===== config.mk =====
export PLATFORM = ihp-sg13g2
export DESIGN_NAME = mem_arbiter
export DESIGN_NICKNAME = d
export VERILOG_FILES = /design/src/rtl/mem_arb_pkg.sv /design/src/rtl/mem_arb_rd_tracker.sv /design/src/rtl/mem_arbiter.sv
export SDC_FILE = /design/constraint.sdc
export NUM_CORES = 1
export LEC_CHECK = 0
export BUFFER_PORTS_ARGS = -buffer_cell sg13g2_buf_4
export CAP_MARGIN = 10
export CORE_AREA = 18 18 111 114
export DETAILED_ROUTE_END_ITERATION = 8
export DIE_AREA = 0 0 129 132
export HOLD_SLACK_MARGIN = 0.1
export PLACE_DENSITY = 0.77
export SYNTH_ARGS = -nofsm -noshare
export SYNTH_HDL_FRONTEND = slang
export SYNTH_SLANG_ARGS = --single-unit
export TNS_END_PERCENT = 20

===== constraint.sdc =====
create_clock -name clk -period 0.8 [get_ports clk]
set_input_delay 0.08 -clock clk [delete_from_list [all_inputs] [get_ports clk]]
set_output_delay 0.08 -clock clk [all_outputs]
set_load 0.05 [all_outputs]

===== src/rtl/mem_arb_pkg.sv =====
// Shared types and helpers for the single-port memory arbiter.
package mem_arb_pkg;

    // Which requester a read belongs to.
    typedef enum logic {
        OWN_IF = 1'b0,
        OWN_D  = 1'b1
    } owner_e;

    // Read-tracking state.
    typedef enum logic {
        S_IDLE    = 1'b0,
        S_RD_WAIT = 1'b1
    } state_e;

    // Width of a down-counter that must hold the value rd_lat.
    function automatic int lat_w(input int rd_lat);
        return $clog2(rd_lat + 1);
    endfunction

endpackage


===== src/rtl/mem_arb_rd_tracker.sv =====
// Read tracker: holds the state, latency down-counter and owner tag of
// the single read in flight, raises rvalid to the owner when the read
// data is due, and tells the arbiter when a new grant may be issued.
module mem_arb_rd_tracker
    import mem_arb_pkg::*;
#(
    parameter int RD_LAT = 1
) (
    input  logic   clk,
    input  logic   rst,
    input  logic   rd_start,
    input  owner_e rd_owner,
    output logic   arb_en,
    output logic   busy,
    output logic   if_rvalid,
    output logic   d_rvalid
);

    localparam int               CNT_W   = lat_w(RD_LAT);
    localparam logic [CNT_W-1:0] LAT_CNT = CNT_W'(RD_LAT);
    localparam logic [CNT_W-1:0] ONE     = CNT_W'(1);

    state_e           state_q, state_d;
    logic [CNT_W-1:0] cnt_q, cnt_d;
    owner_e           own_q, own_d;
    logic             rd_done;

    // State, counter and owner registers; any reset drops the read in flight.
    // NOTE: sequential state uses non-blocking (<=) so every register samples
    // pre-edge values regardless of process ordering.
    always_ff @(posedge clk or negedge rst) begin
        if (!rst) begin
            state_q <= S_IDLE;
            cnt_q   <= '0;
            own_q   <= OWN_IF;
        end else begin
            state_q <= state_d;
            cnt_q   <= cnt_d;
            own_q   <= own_d;
        end
    end

    // Next-state logic: load on read grant, count down, deliver at cnt==1.
    // NOTE: every signal assigned here gets a default first so no path can
    // leave it unassigned and infer a latch.
    always_comb begin
        state_d = state_q;
        cnt_d   = cnt_q;
        own_d   = own_q;
        rd_done = 1'b0;
        unique case (state_q)
            S_IDLE: begin
                if (rd_start) begin
                    state_d = S_RD_WAIT;
                    cnt_d   = LAT_CNT;
                    own_d   = rd_owner;
                end
            end
            S_RD_WAIT: begin
                if (cnt_q == ONE) begin
                    rd_done = 1'b1;
                    if (rd_start) begin
                        cnt_d = LAT_CNT;
                        own_d = rd_owner;
                    end else begin
                        state_d = S_IDLE;
                        cnt_d   = '0;
                    end
                end else begin
                    cnt_d = cnt_q - ONE;
                end
            end
            default: state_d = S_IDLE;
        endcase
    end

    // Arbitration window: idle, or the last wait cycle; closed while in reset.
    assign arb_en    = rst && ((state_q == S_IDLE) || (cnt_q == ONE));
    assign busy      = (state_q == S_RD_WAIT);
    assign if_rvalid = rd_done && (own_q == OWN_IF);
    assign d_rvalid  = rd_done && (own_q == OWN_D);

endmodule


===== src/rtl/mem_arbiter.sv =====
// Shares one single-port bram between instruction fetch (IF) and data
// moves (D). One read in flight; reads return after RD_LAT cycles, tagged
// to the requester. Writes complete in their grant cycle.
// Optional feature: define MEM_ARB_RR_EN for round-robin arbitration on
// contention; otherwise D has fixed priority over IF.
module mem_arbiter
    import mem_arb_pkg::*;
#(
    parameter int ADDR_W = 32,
    parameter int DATA_W = 32,
    parameter int RD_LAT = 1
) (
    input  logic              clk,
    input  logic              rst,
    input  logic              if_req,
    input  logic [ADDR_W-1:0] if_addr,
    output logic              if_gnt,
    output logic              if_rvalid,
    output logic [DATA_W-1:0] if_rdata,
    input  logic              d_req,
    input  logic              d_we,
    input  logic [ADDR_W-1:0] d_addr,
    input  logic [DATA_W-1:0] d_wdata,
    output logic              d_gnt,
    output logic              d_rvalid,
    output logic [DATA_W-1:0] d_rdata,
    output logic [ADDR_W-1:0] mem_addr,
    output logic              mem_write,
    output logic [DATA_W-1:0] mem_wdata,
    input  logic [DATA_W-1:0] mem_rdata,
    output logic              busy
);

    if (RD_LAT < 1 || RD_LAT > 4) begin : g_bad_rd_lat
        $error("mem_arbiter: RD_LAT must be in 1..4");
    end

    logic   arb_en;
    logic   d_wins;
    logic   rd_start;
    owner_e rd_owner;

`ifdef MEM_ARB_RR_EN
    owner_e last_gnt_q;

    // Remember the most recent winner so a contest goes to the other side.
    always_ff @(posedge clk or negedge rst) begin
        if (!rst) begin
            last_gnt_q <= OWN_IF;
        end else if (d_gnt) begin
            last_gnt_q <= OWN_D;
        end else if (if_gnt) begin
            last_gnt_q <= OWN_IF;
        end
    end

    assign d_wins = d_req && (!if_req || (last_gnt_q == OWN_IF));
`else
    assign d_wins = d_req;
`endif

    // Combinational grant and memory-port mux; idle port drives zeros.
    always_comb begin
        d_gnt     = arb_en && d_wins;
        if_gnt    = arb_en && if_req && !d_wins;
        mem_addr  = '0;
        mem_write = 1'b0;
        mem_wdata = '0;
        if (d_gnt) begin
            mem_addr  = d_addr;
            mem_write = d_we;
            mem_wdata = d_wdata;
        end else if (if_gnt) begin
            mem_addr  = if_addr;
        end
    end

    assign rd_start = if_gnt || (d_gnt && !d_we);
    assign rd_owner = d_gnt ? OWN_D : OWN_IF;

    mem_arb_rd_tracker #(
        .RD_LAT (RD_LAT)
    ) u_rd_tracker (
        .clk       (clk),
        .rst       (rst),
        .rd_start  (rd_start),
        .rd_owner  (rd_owner),
        .arb_en    (arb_en),
        .busy      (busy),
        .if_rvalid (if_rvalid),
        .d_rvalid  (d_rvalid)
    );

    assign if_rdata = if_rvalid ? mem_rdata : '0;
    assign d_rdata  = d_rvalid  ? mem_rdata : '0;

endmodule


===== ihp-sg13g2_excerpts/config.mk =====
# From ihp-sg13g2/config.mk (excerpt)
# A value set with ?= is a default, which the design's own settings replace.
export DONT_USE_CELLS += \
sg13g2_lgcp_1 \
sg13g2_sighold \
sg13g2_slgcp_1 \
sg13g2_dfrbp_2
export IO_PLACER_V ?= Metal2
export IO_PLACER_H ?= Metal3
export MIN_ROUTING_LAYER    ?= Metal2
export MAX_ROUTING_LAYER    ?= Metal5

===== ihp-sg13g2_excerpts/tech.lef =====
# From ihp-sg13g2/lef/sg13g2_tech.lef (excerpt)
LAYER Metal2
  TYPE ROUTING ;
  DIRECTION VERTICAL ;
  PITCH 0.48 ;
  WIDTH 0.20 ;
END Metal2
LAYER Metal3
  TYPE ROUTING ;
  DIRECTION HORIZONTAL ;
  PITCH 0.42 ;
  WIDTH 0.20 ;
END Metal3
LAYER Metal4
  TYPE ROUTING ;
  DIRECTION VERTICAL ;
  PITCH 0.48 ;
  WIDTH 0.20 ;
END Metal4
LAYER Metal5
  TYPE ROUTING ;
  DIRECTION HORIZONTAL ;
  PITCH 0.42 ;
  WIDTH 0.20 ;
END Metal5
# From ihp-sg13g2/lef/sg13g2_stdcell.lef (excerpt)
SITE CoreSite
  CLASS CORE ;
  SIZE 0.48 BY 3.78 ;
END CoreSite

===== ihp-sg13g2_excerpts/setRC.tcl =====
# From ihp-sg13g2/setRC.tcl (excerpt)
# kohm/um and pF/um, for estimates until the routed wires are extracted.
set_layer_rc -layer Metal2 -resistance 2.53519E-03 -capacitance 1.69121E-04
set_layer_rc -layer Metal3 -resistance 1.54329E-03 -capacitance 1.82832E-04
set_layer_rc -layer Metal4 -resistance 6.31424E-04 -capacitance 1.66454E-04
set_layer_rc -layer Metal5 -resistance 6.84051E-04 -capacitance 8.57431E-05
set_wire_rc -signal -resistance 2.07259E-03 -capacitance 1.73072E-04
set_wire_rc -clock -resistance 2.48603E-03 -capacitance 1.44812E-04

===== ihp-sg13g2_excerpts/cells.lib =====
/* Parts of the Liberty data used for synthesis and timing (excerpt, values as in the source). It
   holds, for a selection of cell families, the type with the most instances after synthesis of the
   first run. Some cells of the worst setup path after synthesis of the first run are included. Some
   of that path's arcs have their delay table, with only the index points near the path's slews and
   loads. The other tables are samples, cut to their first index points. Everything else is left
   out. */
/* ihp-sg13g2/lib/sg13g2_stdcell_typ_1p20V_25C.lib */
library (sg13g2_stdcell_typ_1p20V_25C) {
  delay_model : table_lookup;
  capacitive_load_unit (1,pf);
  leakage_power_unit : "1pW";
  time_unit : "1ns";
  voltage_unit : "1V";
  input_threshold_pct_fall : 50;
  input_threshold_pct_rise : 50;
  nom_temperature : 25;
  nom_voltage : 1.2;
  output_threshold_pct_fall : 50;
  output_threshold_pct_rise : 50;
  slew_lower_threshold_pct_fall : 20;
  slew_lower_threshold_pct_rise : 20;
  slew_upper_threshold_pct_fall : 80;
  slew_upper_threshold_pct_rise : 80;
  operating_conditions (sg13g2_stdcell_typ_1p20V_25C) {
    process : 1;
    temperature : 25;
    voltage : 1.2;
  }
  power_lut_template (POWER_7x7ds1) {
    variable_1 : input_transition_time;
    variable_2 : total_output_net_capacitance;
  }
  lu_table_template (TIMING_DELAY_7x7ds1) {
    variable_1 : input_net_transition;
    variable_2 : total_output_net_capacitance;
  }
  cell (sg13g2_and2_1) {
    area : 9.072;
    cell_leakage_power : 137.61;
    pin (X) {
      direction : "output";
      function : "(A*B)";
      max_capacitance : 0.3;
      internal_power () {
        related_pin : "B";
        rise_power (POWER_7x7ds1) {
          index_1 ("0.0186, 0.0966, 0.174");
          index_2 ("0.001, 0.0234, 0.039");
          values ( \
            "0.00794628, 0.00835555, 0.00835794", \
            "0.00769558, 0.00806195, 0.00815991", \
            "0.00764991, 0.00795531, 0.00799066" \
          );
        }
      }
    }
    pin (A) {
      direction : "input";
      capacitance : 0.00254256;
    }
    pin (B) {
      direction : "input";
      capacitance : 0.00253612;
    }
  }
  cell (sg13g2_buf_4) {
    area : 14.5152;
    pin (X) {
      direction : "output";
      function : "A";
      max_capacitance : 1.2;
      timing () {
        related_pin : "A";
        timing_sense : positive_unate;
        timing_type : combinational;
        cell_fall (TIMING_DELAY_7x7ds1) {
          index_1 ("0.0186, 0.0966, 0.174");
          index_2 ("0.001, 0.0936, 0.156");
          values ( \
            "0.0624446, 0.126646, 0.162059", \
            "0.0998451, 0.165055, 0.200625", \
            "0.124525, 0.191821, 0.227359" \
          );
        }
      }
    }
    pin (A) {
      direction : "input";
      capacitance : 0.00370215;
    }
  }
  cell (sg13g2_buf_8) {
    area : 23.5872;
    pin (X) {
      direction : "output";
      function : "A";
      max_capacitance : 2.4;
      timing () {
        related_pin : "A";
        timing_sense : positive_unate;
        timing_type : combinational;
        cell_rise (TIMING_DELAY_7x7ds1) {
          index_1 ("0.0186, 0.0966");
          index_2 ("0.001, 0.1872");
          values ( \
            "0.0558704, 0.128711", \
            "0.0936785, 0.167695" \
          );
        }
      }
    }
    pin (A) {
      direction : "input";
      capacitance : 0.00856578;
    }
  }
  cell (sg13g2_dfrbpq_1) {
    area : 48.9888;
    pin (Q) {
      direction : "output";
      function : "IQ";
      max_capacitance : 0.3;
      timing () {
        related_pin : "CLK";
        timing_sense : non_unate;
        timing_type : rising_edge;
        cell_fall (TIMING_DELAY_7x7ds1) {
          index_1 ("0.0186, 0.0966");
          index_2 ("0.039, 0.0648");
          values ( \
            "0.243731, 0.300859", \
            "0.281603, 0.338701" \
          );
        }
      }
    }
    pin (CLK) {
      direction : "input";
      capacitance : 0.00276968;
    }
    pin (D) {
      direction : "input";
      capacitance : 0.00141962;
    }
    pin (RESET_B) {
      direction : "input";
      capacitance : 0.00508666;
    }
    ff (IQ,IQN) {
      clear : "RESET_B'";
      clocked_on : "CLK";
      next_state : "D";
    }
  }
  cell (sg13g2_inv_1) {
    area : 5.4432;
    cell_leakage_power : 63.0032;
    pin (Y) {
      direction : "output";
      function : "!(A)";
      max_capacitance : 0.3;
    }
    pin (A) {
      direction : "input";
      capacitance : 0.00286745;
    }
  }
  cell (sg13g2_nand2b_1) {
    area : 9.072;
    pin (Y) {
      direction : "output";
      function : "!(!A_N*B)";
      max_capacitance : 0.3;
      timing () {
        related_pin : "B";
        timing_sense : negative_unate;
        timing_type : combinational;
        cell_rise (TIMING_DELAY_7x7ds1) {
          index_1 ("0.0966, 0.174, 0.3294");
          index_2 ("0.001, 0.0234");
          values ( \
            "0.0523392, 0.133828", \
            "0.0661732, 0.168479", \
            "0.0846568, 0.222798" \
          );
        }
      }
    }
    pin (A_N) {
      direction : "input";
      capacitance : 0.00224218;
    }
    pin (B) {
      direction : "input";
      capacitance : 0.00302537;
    }
  }
  cell (sg13g2_nand4_1) {
    area : 10.8864;
    cell_leakage_power : 91.5718;
    pin (Y) {
      direction : "output";
      function : "!(A*B*C*D)";
      max_capacitance : 0.3;
      timing () {
        related_pin : "D";
        timing_sense : negative_unate;
        timing_type : combinational;
        cell_fall (TIMING_DELAY_7x7ds1) {
          index_1 ("0.0186, 0.0966, 0.174");
          index_2 ("0.001, 0.0234");
          values ( \
            "0.0829563, 0.26089", \
            "0.108794, 0.289985", \
            "0.1265, 0.313436" \
          );
        }
      }
    }
    pin (A) {
      direction : "input";
      capacitance : 0.00287103;
    }
    pin (B) {
      direction : "input";
      capacitance : 0.00301034;
    }
    pin (C) {
      direction : "input";
      capacitance : 0.00302907;
    }
    pin (D) {
      direction : "input";
      capacitance : 0.00299934;
    }
  }
  cell (sg13g2_o21ai_1) {
    area : 9.072;
    cell_leakage_power : 126.64;
    pin (Y) {
      direction : "output";
      function : "!((A1+A2)*B1)";
      max_capacitance : 0.3;
      timing () {
        related_pin : "A2";
        timing_sense : negative_unate;
        timing_type : combinational;
        cell_rise (TIMING_DELAY_7x7ds1) {
          index_1 ("0.0186, 0.0966");
          index_2 ("0.039, 0.0648, 0.108");
          values ( \
            "0.323736, 0.501108, 0.797254", \
            "0.359716, 0.537206, 0.834034" \
          );
        }
      }
    }
    pin (A1) {
      direction : "input";
      capacitance : 0.00337155;
    }
    pin (A2) {
      direction : "input";
      capacitance : 0.0033406;
    }
    pin (B1) {
      direction : "input";
      capacitance : 0.00320963;
    }
  }
}

======== Yosys cells after proc, flatten, opt, wreduce, memory -nomap -nowiden ========
Index checks and enable logic that the tools add are counted.
cells by class
  add/subtract/negate cells ............... 1
  equality and inequality tests ........... 2
  mux-type cells .......................... 18
  bitwise gates (word level) .............. 2
  reduce and logical (&&, ||, !) cells .... 11
operator list
  kind                                      number
  two-way mux 32 bit                        5
  two-way mux 1 bit                         10
  logical AND 1 bit                         7
  case mux 1 bit (2 select lines)           3
  != test 2 bit (second input constant)     2
  logical NOT 1 bit                         2
  logical OR 1 bit                          2
  inverter 1 bit                            2
  subtractor 1 bit (second input constant)  1
word-level totals
  register bits after elaboration ......... 3
  input bits .............................. 133
  output and inout port bits .............. 134
  logic and storage cells ................. 37

======== Depth between registers and ports, before layout ========
Gate-level depths: netlist of the first run.
  depth in word-level cells ............... 9
  gate-level depth with buffers ........... 6
  gate-level depth less buffers ........... 4

======== Cells and area by module ========
From an unflattened synthesis of the first run, not the netlist that was laid out.
unflattened totals
  cell total of the unflattened synthesis .. 241
  area, all modules ....................... 2464.0 um^2
by module, submodules not included
  module              times used  cells each  area each (um^2)  seq. area each (um^2)
  mem_arbiter         1           228         2206.3            0.0
  mem_arb_rd_tracker  1           13          257.6             147.0

======== Least setup slack after synthesis of the first run ========
No wires, ideal clock.
  path type ............................... register to output
  start ................................... reg u_rd_tracker.state_q (netlist: u_rd_tracker.busy)
  end ..................................... out mem_addr[10]
  arrival time ............................ 1.203 ns
  data required time ...................... 0.720 ns
  slack ................................... -0.483 ns
  stages on the path, launching flop included .. 7
  buffers on the path ..................... 3
  cells stage by stage .................... dfrbpq_1 nand2b_1 buf_8 nand4_1 buf_4 buf_4 o21ai_1
between the ends
  cells in the longest elaborated chain, start to end .. 7
  elaborated cells on any way between the ends .. 8
  classes of those cells .................. mux: 2; bitwise: 1; reduce/logical: 5
RTL lines
  item                            RTL line                  text
  start, declared                 mem_arb_rd_tracker.sv:23  state_e state_q, state_d;
  start signal, assigned          mem_arb_rd_tracker.sv:37  state_q <= state_d;
  inverter 1 bit *                mem_arb_rd_tracker.sv:78  assign arb_en = rst && ((state_q == S_IDLE) || (cnt_q == ONE));
  logical OR 1 bit *              mem_arb_rd_tracker.sv:78
  logical AND 1 bit *             mem_arb_rd_tracker.sv:78
  logical AND 1 bit (2 in a row)  mem_arbiter.sv:65         if_gnt = arb_en && if_req && !d_wins;
  two-way mux 32 bit              mem_arbiter.sv:73         end else if (if_gnt) begin
  two-way mux 32 bit *            mem_arbiter.sv:69         if (d_gnt) begin
  end, declared                   mem_arbiter.sv:27         output logic [ADDR_W-1:0] mem_addr,
Mark *: on every way between the ends. The rest lies on a longest branch, timed or not.

======== Worst setup path in the final report of the first run ========
  start ................................... reg u_rd_tracker.cnt_q
  end ..................................... out mem_addr[7]
between the ends
  cells in the longest elaborated chain, start to end .. 6
  elaborated cells on any way between the ends .. 7
  classes of those cells .................. mux: 2; reduce/logical: 5
RTL lines
  item                            RTL line                  text
  start, declared                 mem_arb_rd_tracker.sv:24  logic [CNT_W-1:0] cnt_q, cnt_d;
  start signal, assigned          mem_arb_rd_tracker.sv:38  cnt_q <= cnt_d;
  logical OR 1 bit *              mem_arb_rd_tracker.sv:78
  logical AND 1 bit *             mem_arb_rd_tracker.sv:78
  logical AND 1 bit (2 in a row)  mem_arbiter.sv:65
  two-way mux 32 bit              mem_arbiter.sv:73
  two-way mux 32 bit *            mem_arbiter.sv:69
Marks and branches as above.

======== The excerpt's cells in the synthesized netlist of the first run ========
cells by type
  cell type                     number  area (um^2)
  and2_1                        97      880.0
  inv_1                         36      196.0
  nand4_1                       35      381.0
  o21ai_1                       33      299.4
  buf_8                         4       94.3
  buf_4                         4       58.1
  dfrbpq_1                      3       147.0
  nand2b_1                      2       18.1
  types not in the excerpt (4)  24      194.1
  all cells                     238     2268.0

======== Cell delays on the worst setup path before layout of the first run ========
No wires, ideal clock.
launch
  path type ............................... register to output
  launch clock arrival .................... 0.0000 ns
arcs
  cell type  timing arc  edge in and out  input transition (ns)  load (pF)  arc delay (ns)  arrival at the output (ns)
  dfrbpq_1   CLK->Q      rise->fall       0.0000                 0.0601     0.2813          0.2813
  nand2b_1   B->Y        fall->rise       0.1879                 0.0087     0.1041          0.3855
  buf_8      A->X        rise->rise       0.0804                 0.0282     0.0966          0.4821
  nand4_1    D->Y        rise->fall       0.0302                 0.0036     0.1071          0.5892
  buf_4      A->X        fall->fall       0.0876                 0.0258     0.1130          0.7021
  buf_4      A->X        fall->fall       0.0365                 0.0315     0.0923          0.7944
  o21ai_1    A2->Y       fall->rise       0.0391                 0.0500     0.4088          1.2032
end of the path
  arrival time ............................ 1.2032 ns
  data required time ...................... 0.7200 ns
  slack ................................... -0.4832 ns

==> results of run 1 <==
power groups by stage:
stage	combinational, mW	sequential (mW)	clock (mW)
6_report	4.01	0.297	0.195
3_5_place_dp	3.42	0.297	0
2_1_floorplan	1.87	0.333	0
3_3_place_gp	3.39	0.296	0
5_1_grt	4.18	0.302	0.211
4_1_cts	3.69	0.295	0.195
stage by stage:
stage	cells	hold slack (ps)	setup TNS [ps]	area (sq um)
finish	537	187	-40340	7300
global route	537	221	-49160	7300
detailed placement	524	353	-19120	6350
floorplan	238	177	-33650	2300
CTS	531	192	-37530	6870
global placement	524	346	-17560	6350
critical path, stage by stage, from the launching register on:
cell and delay, ps:
dfrbpq_1 180, nand2b_2 100, nand4_1 160, buf_4 140, buf_8 90, o21ai_1 110, buf_4 160
synthesized netlist by cell type:
library cell / count / share of area
and2_1: 97 / 0.39
o21ai_1: 33 / 0.13
nand2b_1: 2 / 0.0080
buf_1: 19 / 0.061
buf_4: 4 / 0.026
and3_1: 3 / 0.017
dfrbpq_1: 3 / 0.065
nand3_1: 1 / 0.0040
buf_8: 4 / 0.042
buf_2: 1 / 0.0040
nand4_1: 35 / 0.17
inv_1: 36 / 0.086
cell type report:
type | instances | area, sq um
fill | 337 | 1460
sequential | 3 | 149
clock buffer | 3 | 43.5
clock inverter | 1 | 5.44
timing repair buffer | 323 | 5270
multi-input combinational | 171 | 1630
inverter | 36 | 198
how the worst max path moves through the flow:
stage                                         from      endpoint  cells past startpoint
floorplan              u_rd_tracker.busy$_DFF_PN0_  mem_addr[10]                      6
global placement    u_rd_tracker.cnt_q$_DFFE_PN0P_  mem_addr[10]                      6
global route        u_rd_tracker.cnt_q$_DFFE_PN0P_   mem_addr[7]                      6
detailed placement  u_rd_tracker.cnt_q$_DFFE_PN0P_  mem_addr[30]                      6
CTS                 u_rd_tracker.cnt_q$_DFFE_PN0P_   mem_addr[7]                      6
finish              u_rd_tracker.cnt_q$_DFFE_PN0P_   mem_addr[7]                      6
kinds of logic (layout without fill, tap and decap cells):
logic type             Yosys count  count (layout)  share of synthesized area
AOI/OAI and AO/OA               33              33                      0.132
buffers and inverters           64             363                      0.218
DFF                              3               3                     0.0648
and+or+nand+nor                138             138                      0.585
timing repair:
item	CTS	global route
setup buffers	3	6
setup endpoints to repair	136	136
hold buffers	0	0
pin swaps	34	41
resized for setup	60	47
registers in the layout, summed over array words and instances (netlist names):
name                cells
u_rd_tracker.busy       1
u_rd_tracker.cnt_q      1
u_rd_tracker.own_q      1
per-layer routing:
metal | vias to the layer above | part of all wire | GRT usage | wire length (um)
Metal5 | - | 0 | 0 | 0
Metal4 | 0 | 0.013 | 0.00189 | 207
Metal3 | 35 | 0.44 | 0.177 | 6760
Metal2 | 1187 | 0.55 | 0.276 | 8570
Metal1 | 1362 | - | - | -
==> results_tabular.tex, run 1 <==
\begin{tabular}{lr}
\hline
Metric & Value \\
\hline
\multicolumn{2}{l}{\textbf{Status}} \\
Result of the run & complete, but fails checks \\
Violated checks & negative setup slack \\
\multicolumn{2}{l}{\textbf{Floorplanning}} \\
Total die area & 17000 sq um \\
Floorplan row count & 25 \\
Starting density of the core & 0.259 \\
Area inside the core boundary & 8750 sq um \\
Number of tap instances & 0 \\
Number of I/O pins & 267 \\
Floorplan die width & between 100 and 150 um \\
Chip height & 132 um \\
\multicolumn{2}{l}{\textbf{Power and ir drop}} \\
Pwr Density & 617 nW/um\^{}2 \\
Proportion of total power due to net switching & 0.482 \\
Switching power & 2.17 mW \\
Leakage dissipation & roughly 220 nW \\
Portion of total power attributed to the clock network & 0.043 \\
Relative contribution of combinational cells to total power & 0.891 \\
Total Power Consumption & between 4 and 5 mW \\
Largest vdd supply drop & 5.76 mV \\
Share of total power in sequential cells & 0.066 \\
Internal cell power & 2.33 mW \\
\multicolumn{2}{l}{\textbf{Clocking}} \\
Count of clock tree sinks & 3 \\
Worst-case clock buffer depth & 2 \\
Root Buffer Master & buf\_4 \\
H-tree Lvls & 1 \\
CTS tree & built \\
CTS clk-pin slew, worst paths & 30 ps \\
Number of buffers created by CTS & 3 \\
Clock latency of the later-clocked register in the worst-skew pair & about 160 ps \\
\multicolumn{2}{l}{\textbf{Timing}} \\
Number of failing hold endpoints at the final stage & 0 \\
Final-report max-slew violation count & 0 \\
Worst Max-Slew Pin Slew & 169 ps \\
Setup violators final & 136 \\
Worst clock skew & 0.563 ps \\
Post-route setup slack & -372 ps \\
Max-Slew Margin vs Limit & 0.933 \\
Number of max-fanout violations in the final report & 0 \\
Final clock period utilization by the worst path & 1.47 \\
Highest achievable clock rate & 853 MHz \\
Minimum period implied by the final worst setup slack & 1170 ps \\
Setup repair after global routing missed its margin & yes \\
\multicolumn{2}{l}{\textbf{Setup path}} \\
Startpoint type of the worst setup path & flop \\
Highest net fanout along the worst path & 8 \\
Register-to-register setup slack & -110 ps \\
Worst path required time & between 700 and 800 ps \\
Reg-to-reg critical path startpoint & u\_rd\_tracker.cnt\_q\$\_DFFE\_PN0P\_ \\
Reg2reg end & u\_rd\_tracker.own\_q\$\_DFFE\_PN0P\_ \\
Worst R2R Path Depth & 7 \\
Data arrival time of the critical path & $\sim$1100 ps \\
Critical setup path kind & reg2out \\
Kind of capture point of the worst setup path & output pin \\
\multicolumn{2}{l}{\textbf{GRT}} \\
Tot GR Track Use & 0.111 \\
Initial antenna violation count & 0 \\
Vias in the first global route & 2629 \\
Pin count of the biggest net entering global routing & 9 \\
Overflow left after global routing & 0 \\
First-pass GRT wire length & 20500 um \\
\multicolumn{2}{l}{\textbf{Synthesis}} \\
Synthesized area per cell & $\sim$9.5 sq um \\
Fraction of the yosys area taken by sequential cells & 0.0648 \\
Post-Synthesis Cell Area & $\sim$2300 sq um \\
Syn. warnings & 1 \\
Yosys cell types & 12 \\
Cells after synthesis & $\sim$240 \\
Net count after synthesis & 371 \\
Flop and latch count out of synthesis & 3 \\
\multicolumn{2}{l}{\textbf{Layout}} \\
Core Util, Final & 0.834 \\
Total inserted antenna cells & 0 \\
Commonest non-fill, non-tap cell in the layout & buf\_4 \\
Fraction of layout cells with a size suffix above 1 & 0.585 \\
Leading cell types in the layout, fill and taps excluded & buf\_4 (207), and2\_1 (95), buf\_8 (82) \\
Total Nets Final & 671 \\
Area overhead of the layout relative to synthesis & 222\% \\
\multicolumn{2}{l}{\textbf{Place}} \\
Placed wire-length estimate after detailed placement & 13100 um \\
Final Wtd Congestion & 0.625 \\
Total of buffers placed on input and output ports & roughly 270 \\
Pre-CTS setup slack & -220 ps \\
\multicolumn{2}{l}{\textbf{Detailed routing}} \\
Antenna Nets Post-Route & 0 \\
Final routed wire length divided by cell count & between 20 and 30 um \\
DRC marker count from the first detailed-route iteration & 197 \\
Vias & 2584 \\
DRC violation count after routing & 0 \\
Drt total wl & $\sim$16000 um \\
Router iterations before antenna repair & 4 \\
Vias per std cell & 4.81 \\
\multicolumn{2}{l}{\textbf{Worst hold path}} \\
Class of the worst hold path & in2reg \\
Hold Path Stages & 4 \\
Origin of the worst min-delay path & d\_we \\
Destination of the worst hold path & u\_rd\_tracker.own\_q\$\_DFFE\_PN0P\_ \\
\multicolumn{2}{l}{\textbf{Flow run}} \\
MaxCap Viol Count & 0 \\
\hline
\end{tabular}
Power figures use the tool's default switching activity.
==> run 2, diff against run 1 <==
--- a/config.mk
+++ b/config.mk
@@ -5,13 +5,13 @@
 export SDC_FILE = /design/constraint.sdc
 export NUM_CORES = 1
 export LEC_CHECK = 0
-export BUFFER_PORTS_ARGS = -buffer_cell sg13g2_buf_4
 export CAP_MARGIN = 10
-export CORE_AREA = 18 18 111 114
+export CORE_AREA = 18 18 108 111
 export DETAILED_ROUTE_END_ITERATION = 8
-export DIE_AREA = 0 0 129 132
+export DIE_AREA = 0 0 126 129
+export DONT_BUFFER_PORTS = 1
 export HOLD_SLACK_MARGIN = 0.1
-export PLACE_DENSITY = 0.77
+export PLACE_DENSITY = 0.41
 export SYNTH_ARGS = -nofsm -noshare
 export SYNTH_HDL_FRONTEND = slang
 export SYNTH_SLANG_ARGS = --single-unit
==> run 2 against run 1 <==
The flow still finishes with violations (negative setup slack). Critical path depth unchanged. First-iteration DRC count down 52%. Maximum frequency up 2.3%. Register-to-register slack about the same. Largest power group unchanged. Highest routed layer unchanged.
==> results_tabular.tex, run 2 (same netlist as run 1, synthesis figures left out) <==
\begin{tabular}{lr}
\hline
Metric & Value \\
\hline
\multicolumn{2}{l}{\textbf{GRT}} \\
Vias in the first global route & 2088 (was 2629) \\
Tot GR Track Use & 0.103 (was 0.111) \\
Initial antenna violation count & 0 (unchanged) \\
First-pass GRT wire length & 18000 um (was 20500 um) \\
Pin count of the biggest net entering global routing & 36 (was 9) \\
Overflow left after global routing & 0 (unchanged) \\
\multicolumn{2}{l}{\textbf{Floorplanning}} \\
Chip height & 129 um (was 132 um) \\
Area inside the core boundary & 8140 sq um (was 8750 sq um) \\
Floorplan row count & 24 (was 25) \\
Number of tap instances & 0 (unchanged) \\
Total die area & 16300 sq um (was 17000 sq um) \\
Floorplan die width & 126 um (was 129 um) \\
Number of I/O pins & 267 (unchanged) \\
Starting density of the core & 0.279 (was 0.259) \\
\multicolumn{2}{l}{\textbf{Layout}} \\
Area overhead of the layout relative to synthesis & 154\% (was 222\%) \\
Area of the multi-input gates & 1640 sq um (was 1630 sq um) \\
Post-layout instance area & 5760 sq um (was 7300 sq um) \\
Total Nets Final & 526 (was 671) \\
Leading cell types in the layout, fill and taps excluded & buf\_8 (142), and2\_1 (94), inv\_1 (36) (was buf\_4 (207), and2\_1 (95), buf\_8 (82)) \\
Area used by sequential logic in the layout & 149 sq um (unchanged) \\
Total inserted antenna cells & 0 (unchanged) \\
Commonest non-fill, non-tap cell in the layout & buf\_8 (was buf\_4) \\
Fraction of layout cells with a size suffix above 1 & 0.444 (was 0.585) \\
Core Util, Final & 0.708 (was 0.834) \\
Fill count & 371 (was 337) \\
\multicolumn{2}{l}{\textbf{Power and ir drop}} \\
Proportion of total power due to net switching & 0.479 (was 0.482) \\
Internal cell power & 2.27 mW (was 2.33 mW) \\
Share of total power in sequential cells & 0.068 (was 0.066) \\
Total Power Consumption & 4.35 mW (was 4.50 mW) \\
Pwr Density & 756 nW/um\^{}2 (was 617 nW/um\^{}2) \\
Switching power & 2.09 mW (was 2.17 mW) \\
Relative contribution of combinational cells to total power & 0.888 (was 0.891) \\
Largest vdd supply drop & 22.8 mV (was 5.76 mV) \\
Portion of total power attributed to the clock network & 0.044 (was 0.043) \\
Leakage dissipation & 255 nW (was 217 nW) \\
\multicolumn{2}{l}{\textbf{Timing}} \\
Post-route setup slack & -345 ps (was -372 ps) \\
Final-report max-slew violation count & 0 (unchanged) \\
Worst clock skew & 2.60 ps (was 0.563 ps) \\
Highest achievable clock rate & 873 MHz (was 853 MHz) \\
Minimum period implied by the final worst setup slack & 1150 ps (was 1170 ps) \\
Setup repair after global routing missed its margin & yes (unchanged) \\
Number of max-fanout violations in the final report & 0 (unchanged) \\
Worst hold margin & 318 ps (was 187 ps) \\
Setup violators final & 136 (unchanged) \\
Worst Max-Slew Pin Slew & 245 ps (was 169 ps) \\
Max-Slew Margin vs Limit & 0.902 (was 0.933) \\
Number of failing hold endpoints at the final stage & 0 (unchanged) \\
Final clock period utilization by the worst path & 1.43 (was 1.47) \\
\multicolumn{2}{l}{\textbf{Detailed routing}} \\
Vias per std cell & 5.19 (was 4.81) \\
Final routed wire length divided by cell count & 33.4 um (was 28.9 um) \\
Drt total wl & 13100 um (was 15500 um) \\
DRC violation count after routing & 0 (unchanged) \\
Metal4 WL post-DR & 103 um (was 207 um) \\
Router iterations before antenna repair & 4 (unchanged) \\
Detailed-routing wirelength on Metal2 & 6860 um (was 8570 um) \\
Metal3 wire len & 6110 um (was 6760 um) \\
DRC marker count from the first detailed-route iteration & 94 (was 197) \\
Antenna Nets Post-Route & 0 (unchanged) \\
Vias & 2033 (was 2584) \\
\multicolumn{2}{l}{\textbf{Setup path}} \\
Data arrival time of the critical path & 1070 ps (was 1090 ps) \\
Register-to-register setup slack & -100 ps (was -110 ps) \\
Worst R2R Path Depth & 7 (unchanged) \\
Critical setup path kind & reg2out (unchanged) \\
Reg-to-reg critical path startpoint & u\_rd\_tracker.cnt\_q\$\_DFFE\_PN0P\_ (unchanged) \\
Worst path required time & 720 ps (about the same) \\
Kind of capture point of the worst setup path & output pin (unchanged) \\
Highest net fanout along the worst path & 8 (unchanged) \\
Reg2reg end & u\_rd\_tracker.own\_q\$\_DFFE\_PN0P\_ (unchanged) \\
Startpoint type of the worst setup path & flop (unchanged) \\
Worst Setup SP & u\_rd\_tracker.cnt\_q\$\_DFFE\_PN0P\_ (unchanged) \\
\multicolumn{2}{l}{\textbf{Clocking}} \\
Clock latency of the later-clocked register in the worst-skew pair & 150 ps (was 160 ps) \\
Number of buffers created by CTS & 3 (unchanged) \\
CTS tree & built (unchanged) \\
CTS clk-pin slew, worst paths & 30 ps (about the same) \\
Count of clock tree sinks & 3 (unchanged) \\
Worst-case clock buffer depth & 2 (unchanged) \\
Root Buffer Master & buf\_4 (unchanged) \\
H-tree Lvls & 1 (unchanged) \\
\multicolumn{2}{l}{\textbf{Status}} \\
Violated checks & negative setup slack (unchanged) \\
Result of the run & complete, but fails checks (unchanged) \\
\multicolumn{2}{l}{\textbf{Worst hold path}} \\
Destination of the worst hold path & mem\_wdata[1] (was u\_rd\_tracker.own\_q\$\_DFFE\_PN0P\_) \\
Class of the worst hold path & in2out (was in2reg) \\
Origin of the worst min-delay path & d\_wdata[1] (was d\_we) \\
Hold Path Stages & 2 (was 4) \\
\multicolumn{2}{l}{\textbf{Place}} \\
Post-Place Cell Area & 5530 sq um (was 6350 sq um) \\
Placed wire-length estimate after detailed placement & 12000 um (was 13100 um) \\
Final Wtd Congestion & 0.582 (was 0.625) \\
Total of buffers placed on input and output ports & 0 (was 266) \\
Pre-CTS setup slack & -199 ps (was -220 ps) \\
\multicolumn{2}{l}{\textbf{Flow run}} \\
MaxCap Viol Count & 0 (unchanged) \\
\hline
\end{tabular}
[run 2: changes by cell type in the layout (fill, tap and decap cells not counted), sizes merged]
cell / change
buf: -148
dlygate4sd3: +3
[run 2: power groups by stage]
| stage | registers (mW) | clock network, mW | logic (mW) |
|---|---|---|---|
| floorplan | 0.333 | 0 | 1.87 |
| global placement | 0.297 | 0 | 3.71 |
| detailed placement | 0.298 | 0 | 3.75 |
| CTS | 0.297 | 0.199 | 3.83 |
| global route | 0.300 | 0.207 | 4.03 |
| finish | 0.298 | 0.191 | 3.87 |
[run 2: repair_timing]
action | in CTS | in global routing
gates resized for setup | 15 | 13
hold buffers | 3 | 0
gates cloned | 0 | 0
hold endpoints to repair | 4 | 0
setup buffers | 3 | 3
endpoints found under the setup margin | 136 | 136
pin swaps | 10 | 25
[run 2: worst max path at each step]
stage,end,slack (ps)
after floorplan,mem_addr[10],-410
after global placement,mem_addr[23],-160
after detailed placement,mem_addr[20],-200
after CTS,mem_addr[30],-350
after global routing,mem_addr[30],-430
final,mem_addr[30],-350
[run 2: worst max-delay path, stage by stage, from the launching register on]
cell	delay [ps]
dfrbpq_1	180
nand2b_2	100
nand4_1	140
buf_2	140
buf_8	90
o21ai_1	140
buf_8	130
[run 2: layout make-up]
type                       instances  share of cell area
sequential                         3              0.0258
multi-input combinational        171               0.284
clock inverter                     1            0.000945
clock buffer                       3             0.00756
timing repair buffer             178               0.647
inverter                          36              0.0343
[run 2: stage by stage]
| step | setup TNS, ps | std cells |
|---|---|---|
| after global routing | -44040 | 392 |
| after global placement | -14550 | 379 |
| after detailed placement | -16600 | 379 |
| after CTS | -35850 | 389 |
| after floorplan | -33650 | 238 |
| final | -36110 | 392 |
[run 2: routing by layer]
metal / up-vias / track usage / part of all wire
Metal4: 0 / 0 / 0.0079
Metal2: 944 / 0.248 / 0.52
Metal3: 20 / 0.175 / 0.47
Metal5: - / 0 / 0
Metal1: 1069 / - / -
